`src/rtl/cgra_loader_pkg.sv`:
```
// Shared types and constants for the CGRA AXI loader.
//   loader_state_e : loader FSM states
//   status_e       : completion code returned to the core
//   AXI_*          : fixed AXI4 encodings used by the write initiator
package cgra_loader_pkg;

    typedef enum logic [2:0] {
        StIdle,
        StAw,
        StW,
        StB,
        StRun,
        StReport
    } loader_state_e;

    typedef enum logic [1:0] {
        StatusOk      = 2'd0,
        StatusAxiErr  = 2'd1,
        StatusCgraErr = 2'd2,
        StatusTimeout = 2'd3
    } status_e;

    localparam logic [1:0] AXI_BURST_INCR = 2'b01;
    localparam logic [2:0] AXI_SIZE_4B    = 3'b010;
    localparam logic [1:0] AXI_RESP_OKAY  = 2'b00;

endpackage

```
`src/rtl/cgra_burst_len.sv`:
```
// Combinational burst-length calculator.
//   word_ofs_i : address bits [11:2] (word offset inside the current 4 KB page)
//   remain_i   : words still to transfer
//   len_o      : beats in the next burst = min(remain, MAX_BURST, words left in page)
module cgra_burst_len #(
    parameter int unsigned MAX_BURST = 16
) (
    input  logic [9:0]  word_ofs_i,
    input  logic [15:0] remain_i,
    output logic [8:0]  len_o
);

    localparam logic [16:0] MaxBeats = 17'(MAX_BURST);

    logic [16:0] to_page_end;
    logic [16:0] len_full;
    logic        unused_len_hi;

    always_comb begin
        // Words left before the next 4 KB boundary: 1..1024.
        to_page_end = 17'd1024 - {7'd0, word_ofs_i};
        len_full    = {1'b0, remain_i};
        if (len_full > MaxBeats) begin
            len_full = MaxBeats;
        end
        if (len_full > to_page_end) begin
            len_full = to_page_end;
        end
    end

    // MAX_BURST <= 256 keeps the result within 9 bits.
    assign len_o         = len_full[8:0];
    assign unused_len_hi = ^len_full[16:9];

endmodule

```
`src/rtl/cgra_axi_loader.sv`:
```
// Host-side loader for the CGRA: accepts a load command, writes cmd_len words from the
// src_* stream into the CGRA AXI4 slave as INCR bursts (never crossing 4 KB), then raises
// Start and waits for Done/Error, returning one status code with a status_valid pulse.
// Ports: cmd_* command handshake; src_* payload stream (passed straight to W);
//        axi_*_CGRA AW/W/B write channels; Start/Done/Error CGRA control;
//        busy, status, status_valid to the core.
// Optional: define CGRA_LOADER_TIMEOUT_EN to abort RUN after TIMEOUT_CYC cycles (status 3).
module cgra_axi_loader
    import cgra_loader_pkg::*;
#(
    parameter int unsigned MAX_BURST   = 16,
    parameter logic [3:0]  AXI_ID      = 4'h1,
    parameter int unsigned TIMEOUT_CYC = 1024
) (
    input  logic        clk,
    input  logic        rst,
    input  logic        cmd_valid,
    output logic        cmd_ready,
    input  logic [31:0] cmd_addr,
    input  logic [15:0] cmd_len,
    input  logic [31:0] src_data,
    input  logic        src_valid,
    output logic        src_ready,
    output logic [3:0]  axi_awid_CGRA,
    output logic [31:0] axi_awaddr_CGRA,
    output logic [7:0]  axi_awlen_CGRA,
    output logic [2:0]  axi_awsize_CGRA,
    output logic [1:0]  axi_awburst_CGRA,
    output logic        axi_awvalid_CGRA,
    input  logic        axi_awready_CGRA,
    output logic [31:0] axi_wdata_CGRA,
    output logic [3:0]  axi_wstrb_CGRA,
    output logic        axi_wlast_CGRA,
    output logic        axi_wvalid_CGRA,
    input  logic        axi_wready_CGRA,
    input  logic [3:0]  axi_bid_CGRA,
    input  logic [1:0]  axi_bresp_CGRA,
    input  logic        axi_bvalid_CGRA,
    output logic        axi_bready_CGRA,
    output logic        Start,
    input  logic        Done,
    input  logic [1:0]  Error,
    output logic        busy,
    output logic [1:0]  status,
    output logic        status_valid
);

    loader_state_e state_q, state_d;
    logic [31:0]   addr_q, addr_d;
    logic [15:0]   remain_q, remain_d;
    logic [7:0]    beat_q, beat_d;
    status_e       status_q, status_d;

    logic [8:0]    burst_len;
    logic [8:0]    awlen_full;
    logic          last_beat;
    logic          tmo_hit;
    logic          unused_ok;

    cgra_burst_len #(
        .MAX_BURST (MAX_BURST)
    ) u_burst_len (
        .word_ofs_i (addr_q[11:2]),
        .remain_i   (remain_q),
        .len_o      (burst_len)
    );

    assign awlen_full = burst_len - 9'd1;
    assign last_beat  = (beat_q == awlen_full[7:0]);

`ifdef CGRA_LOADER_TIMEOUT_EN
    localparam logic [15:0] TimeoutLast = 16'(TIMEOUT_CYC - 1);

    logic [15:0] tmo_cnt_q, tmo_cnt_d;

    // Zero outside RUN, so it is clear on the first RUN cycle.
    assign tmo_cnt_d = (state_q == StRun) ? tmo_cnt_q + 16'd1 : 16'd0;
    assign tmo_hit   = (state_q == StRun) && (tmo_cnt_q == TimeoutLast);

    always_ff @(posedge clk or posedge rst) begin
        if (rst) begin
            tmo_cnt_q <= 16'd0;
        end else begin
            tmo_cnt_q <= tmo_cnt_d;
        end
    end
`else
    logic unused_tmo;
    assign tmo_hit    = 1'b0;
    assign unused_tmo = ^TIMEOUT_CYC;
`endif

    assign axi_awid_CGRA    = AXI_ID;
    assign axi_awsize_CGRA  = AXI_SIZE_4B;
    assign axi_awburst_CGRA = AXI_BURST_INCR;
    assign status           = status_q;
    assign busy             = (state_q != StIdle);
    assign unused_ok        = ^{axi_bid_CGRA, cmd_addr[1:0], awlen_full[8]};

    always_comb begin
        state_d          = state_q;
        addr_d           = addr_q;
        remain_d         = remain_q;
        beat_d           = beat_q;
        status_d         = status_q;
        cmd_ready        = 1'b0;
        src_ready        = 1'b0;
        axi_awaddr_CGRA  = 32'd0;
        axi_awlen_CGRA   = 8'd0;
        axi_awvalid_CGRA = 1'b0;
        axi_wdata_CGRA   = 32'd0;
        axi_wstrb_CGRA   = 4'h0;
        axi_wlast_CGRA   = 1'b0;
        axi_wvalid_CGRA  = 1'b0;
        axi_bready_CGRA  = 1'b0;
        Start            = 1'b0;
        status_valid     = 1'b0;

        case (state_q)
            StIdle: begin
                // No command is accepted while reset is held.
                cmd_ready = !rst;
                if (cmd_valid) begin
                    addr_d   = {cmd_addr[31:2], 2'b00};
                    remain_d = cmd_len;
                    beat_d   = 8'd0;
                    state_d  = (cmd_len == 16'd0) ? StRun : StAw;
                end
            end
            StAw: begin
                axi_awvalid_CGRA = 1'b1;
                axi_awaddr_CGRA  = addr_q;
                axi_awlen_CGRA   = awlen_full[7:0];
                if (axi_awready_CGRA) begin
                    state_d = StW;
                end
            end
            StW: begin
                axi_wdata_CGRA  = src_data;
                axi_wvalid_CGRA = src_valid;
                src_ready       = axi_wready_CGRA;
                axi_wstrb_CGRA  = 4'hF;
                axi_wlast_CGRA  = last_beat;
                if (src_valid && axi_wready_CGRA) begin
                    if (last_beat) begin
                        beat_d  = 8'd0;
                        state_d = StB;
                    end else begin
                        beat_d = beat_q + 8'd1;
                    end
                end
            end
            StB: begin
                axi_bready_CGRA = 1'b1;
                if (axi_bvalid_CGRA) begin
                    if (axi_bresp_CGRA == AXI_RESP_OKAY) begin
                        addr_d   = addr_q + {21'd0, burst_len, 2'b00};
                        remain_d = remain_q - {7'd0, burst_len};
                        state_d  = (remain_d != 16'd0) ? StAw : StRun;
                    end else begin
                        // Abandon the rest of the load; the CGRA is never started.
                        status_d = StatusAxiErr;
                        state_d  = StReport;
                    end
                end
            end
            StRun: begin
                Start = 1'b1;
                if (Done) begin
                    status_d = (Error == 2'd0) ? StatusOk : StatusCgraErr;
                    state_d  = StReport;
                end else if (tmo_hit) begin
                    status_d = StatusTimeout;
                    state_d  = StReport;
                end
            end
            StReport: begin
                status_valid = 1'b1;
                state_d      = StIdle;
            end
            default: begin
                state_d = StIdle;
            end
        endcase
    end

    always_ff @(posedge clk or posedge rst) begin
        if (rst) begin
            state_q  <= StIdle;
            addr_q   <= 32'd0;
            remain_q <= 16'd0;
            beat_q   <= 8'd0;
            status_q <= StatusOk;
        end else begin
            state_q  <= state_d;
            addr_q   <= addr_d;
            remain_q <= remain_d;
            beat_q   <= beat_d;
            status_q <= status_d;
        end
    end

endmodule

```
`config.mk`:
```
export PLATFORM = asap7
export DESIGN_NAME = cgra_axi_loader
export DESIGN_NICKNAME = d
export VERILOG_FILES = /design/src/rtl/cgra_loader_pkg.sv /design/src/rtl/cgra_burst_len.sv /design/src/rtl/cgra_axi_loader.sv
export SDC_FILE = /design/constraint.sdc
export NUM_CORES = 1
export LEC_CHECK = 0
export BUFFER_PORTS_ARGS = -buffer_cell BUFx2_ASAP7_75t_R
export CORE_MARGIN = 1.5
export CORE_UTILIZATION = 30
export CORNER = BC
export DETAILED_ROUTE_END_ITERATION = 7
export GPL_TIMING_DRIVEN = 0
export SYNTH_ARGS = -nofsm -noshare
export SYNTH_HDL_FRONTEND = slang
export SYNTH_SLANG_ARGS = --single-unit
```
`constraint.sdc`:
```
# times in ps, capacitances in fF
create_clock -name clk -period 1320 [get_ports clk]
set_input_delay 132 -clock clk [delete_from_list [all_inputs] [get_ports clk]]
set_output_delay 132 -clock clk [all_outputs]
set_load 2 [all_outputs]
```
==> results of run 1 <==
[where the power goes]
part | leakage (nW) | switching (W) | internal [W]
Clock | 1.42 | 0.0000277 | 0.0000302
Combinational | 53.0 | 0.000219 | 0.000191
Sequential | 7.02 | 0.0000356 | 0.000110
[path summary, 6_finish.rpt]
check / from / end / cells past startpoint
setup / recovery: remain_q[8] / axi_wlast_CGRA / 13
hold / removal: status[0] / status[0] / 1
setup reg to reg: remain_q[8] / state_q[2] / 18
hold reg to reg: status[0] / status[0] / 1
max in group asynchronous: rst / remain_q[6] / 3
min in group asynchronous: rst / status[1] / 2
[state kept, by name (all words and copies together), names as in the netlist]
signal and flops:
addr_q 30, remain_q 16, beat_q 8, state_q 3
status 2
[synthesized netlist by cell type, types with 9 or more instances]
library cell   n
OA211x2       14
NAND2x1       33
AOI21x1       15
AND3x1        31
OA21x2        41
OR4x1         12
NOR2x1        38
AO21x1        50
AND2x2        70
BUFx2         61
DFFASRHQNx1   59
INVx1         37
XNOR2x2       15
OAI22x1        9
AOI22x1       19
OR3x1         37
OR2x2         31
AND4x1        15
OAI21x1       29
[worst reg2reg max path, delay by kind of cell (launching register included)]
kind | cells | stage delay (ps)
AND/OR/NAND/NOR | 8 | 234
AO/OA/AOI/OAI | 5 | 93
flip-flops | 1 | 59
XOR/XNOR | 2 | 52
buffers and inverters | 2 | 38
adder cells (fa/ha/maj) | 1 | 21
[cells by family (layout without fill, tap and decap cells)]
kind of cell / count (synthesis) / after routing
and+or+nand+nor: 282 / 282
AOI/OAI and AO/OA: 196 / 196
adders and majority gates: 6 / 6
xor gates and xnor gates: 23 / 23
buffers and inverters: 102 / 293
DFF: 59 / 59
other: 2 / 70
[area by class of cell]
type | count | area [sq um] | area share (%)
multi-input combinational | 507 | 53.32 | 51.49
sequential | 59 | 22.37 | 21.60
timing repair buffer | 175 | 13.01 | 12.56
buffer | 65 | 4.855 | 4.689
tap | 120 | 3.499 | 3.379
tie | 70 | 3.062 | 2.957
inverter | 37 | 1.633 | 1.577
clock buffer | 13 | 1.575 | 1.521
clock inverter | 3 | 0.2333 | 0.2253
[stage by stage]
step / cell area, sq um / hold WS [ps]
after global routing: 103.5 / 40.60
after CTS: 103.5 / 40.18
after floorplan: 85.22 / 38.00
final: 103.5 / 40.05
after global placement: 101.4 / 39.26
after detailed placement: 101.7 / 39.95
[routing by layer]
layer | vias up | track usage, % | wire [um]
M7 | - | 0 | 0
M6 | 0 | 0 | 0
M5 | 0 | 1.684 | 80
M4 | 69 | 3.113 | 314
M3 | 520 | 14.46 | 1127
M2 | 4048 | 19.13 | 1026
M1 | 2764 | - | -
==> impl_metrics.toml, run 1 <==
[logic_synthesis]
async_flop_share_pct = 100.0
synthFlopType = "DFFASRHQNx1"
yosys.area_share.simple_pct = 31.73
ys_seq_area_share_pct = 27.19
synth-seq-cells = 59
synth_area_sq_um = 82.25
ys_top_cells_by_area = "DFFASRHQNx1 27%, AND2x2 7.4%, BUFx2 5.4%, AO21x1 5.3%, OA21x2 5.1%"
yosys_warnings = 1
synth_top_area_share_pct = 27.19
synth_compound_area_share_pct = 27.48
synth_comb_area_leader = "simple AND/OR/NAND/NOR gates"
synth.avg_cell_area_sq_um = 0.1228
synth_top_area_cell = "DFFASRHQNx1"
synth-xor-area-share_pct = 4.485
ys_types = 38
synth_adder_area_share_pct = 1.135
synth_cells = 670

[sta]
rsz0062_at_grt = "false"
fin_crit_ps = 565.9
tightestPinTransition_ps = 89.61
slew_violations = 0
setup_viol = 0
fmax_ghz = 1.767
hold_viol = 0
setup_tns_ps = 0
min_period_over_period_pct = 42.87
relSlewSlack_pct = 72.00
setup_slack_ps = 754.1
fin_skew_ps = 3.200

[drt]
ant_nets = 0
drtPass1Iterations = 4
drcViolationCount = 0
viasPerCell = 7.055
avgRoutedWirePerCell_um = 2.430
wl_um = 2549
routed-via-count = 7401
drt_iter0_markers = 92

[flow_run]
maxCapViolations = 0

[run_status]
status = "finished, final reports clean"

[global_routing]
grt_pass1_vias = 6642
grt-ovfl-total = 0
grt_max_degree = 39
grt_util_all_layers_pct = 7.829
grt_first_pass_wirelength_um = 3808

[floorplan]
die-area_sq_um = 382.5
coreArea_sq_um = 267.7
chipWidth_um = 19.56
initial_core_util_pct = 30.72
ios = 192
die_h_um = 19.56
rows = 60

[clock_network]
cts_tree = "done"
clock-sinks = 59
cts_setup_buffers = 0
clk_latency_ps = 48
h-tree-depth = 3
clockRootBuffer = "BUFx4"
clk_path_buf_depth = 2
hold_buffers = 0
clk_pin_slew_worst_paths_ps = 17
postCtsResizedCells = 0
numCtsBuffers = 9

[final_layout]
nets = 1022
final_common_cell = "BUFx2"
n_fill_cell = 1419
drive_above_1_share_pct = 48.76
diodes = 0
layout.cells.non_filler = 1049
area_growth_pct = 25.90
most-common-layout-cells = "236 x BUFx2, 70 x AND2x2, 62 x TIEHIx1, 59 x DFFASRHQNx1, 50 x AO21x1"
final_util_pct = 38.68

[pwr]
power_w = 0.0006133
vdd_drop_max_mv = 2.289
total_leakage_power_nw = 61.49
cellPowerDensity_mw_per_mm2 = 5923

[placement]
place_hpwl_um = 2047
post-place-ws_ps = 809.3
placedCellCount = 1033
port_buffers = 174
place.gp.congestion = 0.5746

[setup_path]
critPathTopFamily = "simple AND/OR/NAND/NOR gates"
required_ps = 1188
path_common_cell = "XNOR2x2"
path_max_fanout = 10
path_buf_inv = 2
cp-start-kind = "flip-flop"
slowest_stage = "DFFASRHQNx1"
path_class = "reg2out"
end_kind = "output port"
reg2reg_slack_ps = 809
slowest_delay_ps = 59
cp.arrival_ps = 434
path_cells = "AND5x2, AND4x1, XNOR2x2, OR4x1, OA31x2, BUFx3, NAND2x1, OA21x2, XNOR2x2, XNOR2x2, OR4x1, NOR2x1, BUFx2"

[min_path]
hp-class = "reg2reg"
Note: power is estimated with default switching activity, not from simulation.
==> run 2, diff against run 1 <==
==> constraint.sdc (replaced) <==
# times in ps, capacitances in fF
create_clock -name clk -period 491 [get_ports clk]
set_input_delay 49.1 -clock clk [delete_from_list [all_inputs] [get_ports clk]]
set_output_delay 49.1 -clock clk [all_outputs]
set_load 2 [all_outputs]
==> run 2 against run 1 <==
  * Die area is the same
  * Cell area grew 1.3%
  * Routed wire length grew 0.78%
  * Clock skew grew 0.39 ps
  * Sequential power grew to 2.6 times the previous value
  * Non-clock buffer count grew 11
  * Setup slack lost 740 ps
  * Count of clock-buffer cells in the layout is the same
  * Critical path depth grew 5
  * Critical endpoint is now state_q[2]
  * Highest routed layer unchanged
==> impl_metrics.toml, run 2 (synthesis results as in run 1) <==
[sta]
rsz0062_at_grt = "false"
min_period_over_period_pct = 97.78
slew_violations = 0
setup_viol = 0
tightestPinTransition_ps = 88.33
fmax_ghz = 2.083
hold_viol = 0
relSlewSlack_pct = 72.40
fin_skew_ps = 3.593
setup_slack_ps = 10.89
fin_crit_ps = 480.1

[final_layout]
diodes = 0
final_cell_area_sq_um = 104.9
most-common-layout-cells = "235 x BUFx2, 69 x AND2x2, 62 x TIEHIx1, 59 x DFFASRHQNx1, 50 x AO21x1"
area_growth_pct = 27.58
layout.cells.non_filler = 1060
drive_above_1_share_pct = 49.57
final_common_cell = "BUFx2"
largest_reg_flops = 30
nets = 1033
top_register = "addr_q"
reg_top3 = "addr_q x30, remain_q x16, beat_q x8"

[placement]
place.gp.congestion = 0.5746
place_hpwl_um = 2047
post-place-ws_ps = -10.80
place_area_sq_um = 101.7
placedCellCount = 1033
port_buffers = 174

[flow_run]
maxCapViolations = 0

[run_status]
status = "finished, final reports clean"

[global_routing]
grt_max_degree = 39
grt_util_all_layers_pct = 7.875
grt-ovfl-total = 0
grt_first_pass_wirelength_um = 3830
grt_pass1_vias = 6713

[clock_network]
cts_tree = "done"
numCtsBuffers = 9
clockRootBuffer = "BUFx4"
clk_path_buf_depth = 2
h-tree-depth = 3
clock-sinks = 59
hold_buffers = 0
clk_latency_ps = 48
clk_pin_slew_worst_paths_ps = 17

[setup_path]
path_max_fanout = 10
critical_path.startpoint = "remain_q[13]"
endpoint = "state_q[2]"
cp.arrival_ps = 514
r2r.worst_path.cells = 18
regToRegEndpoint = "state_q[2]"
r2r-start = "remain_q[13]"
path_class = "reg2reg"
reg2reg_slack_ps = 11
required_ps = 525
end_kind = "flip-flop"
cp-start-kind = "flip-flop"

[drt]
viasPerCell = 7.059
drtPass1Iterations = 4
drcViolationCount = 0
wl_um = 2569
avgRoutedWirePerCell_um = 2.424
drt_iter0_markers = 107
ant_nets = 0
routed-via-count = 7483

[pwr]
cellPowerDensity_mw_per_mm2 = 15970
vdd_drop_max_mv = 5.973
total_leakage_power_nw = 63.14

[floorplan]
die_h_um = 19.56
chipWidth_um = 19.56
ios = 192
rows = 60
initial_core_util_pct = 30.72
die-area_sq_um = 382.5
coreArea_sq_um = 267.7

[min_path]
hp-class = "in2reg"
[run 2: timing repair]
item	4_1_cts	5_1_grt
resized for setup	4	4
setup buffers	10	1
pin swaps	0	1
setup endpoints to repair	1	1
[run 2: stage by stage]
step	total power, W	setup TNS [ps]	utilization, %	hold slack (ps)
final	0.001676	0	39.20	13.95
after global routing	0.001738	0	39.20	12.22
after CTS	0.001671	0	39.06	12.90
after detailed placement	0.001495	-10.80	38.01	39.95
after global placement	0.001493	-10.98	37.88	39.26
after floorplan	0.001268	0	-	38.00
[run 2: worst min path at each step]
stage / start / end / slack, ps / cells past startpoint
final: cmd_addr[23] / addr_q[23] / 14 / 3
after global routing: cmd_addr[23] / addr_q[23] / 12 / 3
after CTS: cmd_addr[23] / addr_q[23] / 13 / 3
after detailed placement: status[0] / status[0] / 40 / 1
after global placement: status[0] / status[0] / 39 / 1
after floorplan: status[0] / status[0] / 38 / 1
[run 2: worst max-delay path: stages, from the launching register on]
cell	delay (ps)
DFFASRHQNx1	53
AND4x2	38
AND4x1	28
XNOR2x2	26
OR4x1	29
OA31x2	22
BUFx6f	18
OR2x6	22
AND2x4	19
FAx1	17
INVx1	15
OAI21x1	8
AO31x2	23
AO31x2	21
AND3x1	21
XOR2x2	26
AND4x1	27
AND4x1	27
OA21x2	18
[run 2: layout make-up]
type	instances	area, sq um
fillers	1420	162.8
multi-input cells	507	53.61
flip-flops and latches	59	22.37
repair buffers	186	13.97
plain buffers	65	4.986
well taps	120	3.499
tie cells	70	3.062
inverters	37	1.633
clock buffers	13	1.575
clock inverters	3	0.2333
[run 2: metal layers]
metal | track usage, % | wire [um]
M3 | 14.53 | 1141
M4 | 3.103 | 314
M2 | 19.30 | 1033
M5 | 1.684 | 79
M6 | 0 | 0
M7 | 0 | 0
[run 2: where the power goes]
group	total [W]	leakage [nW]	switching, W	internal (W)
Sequential	0.000381	7.02	0.0000864	0.000295
Combinational	0.00114	54.7	0.000607	0.000532
Clock	0.000156	1.42	0.0000747	0.0000812
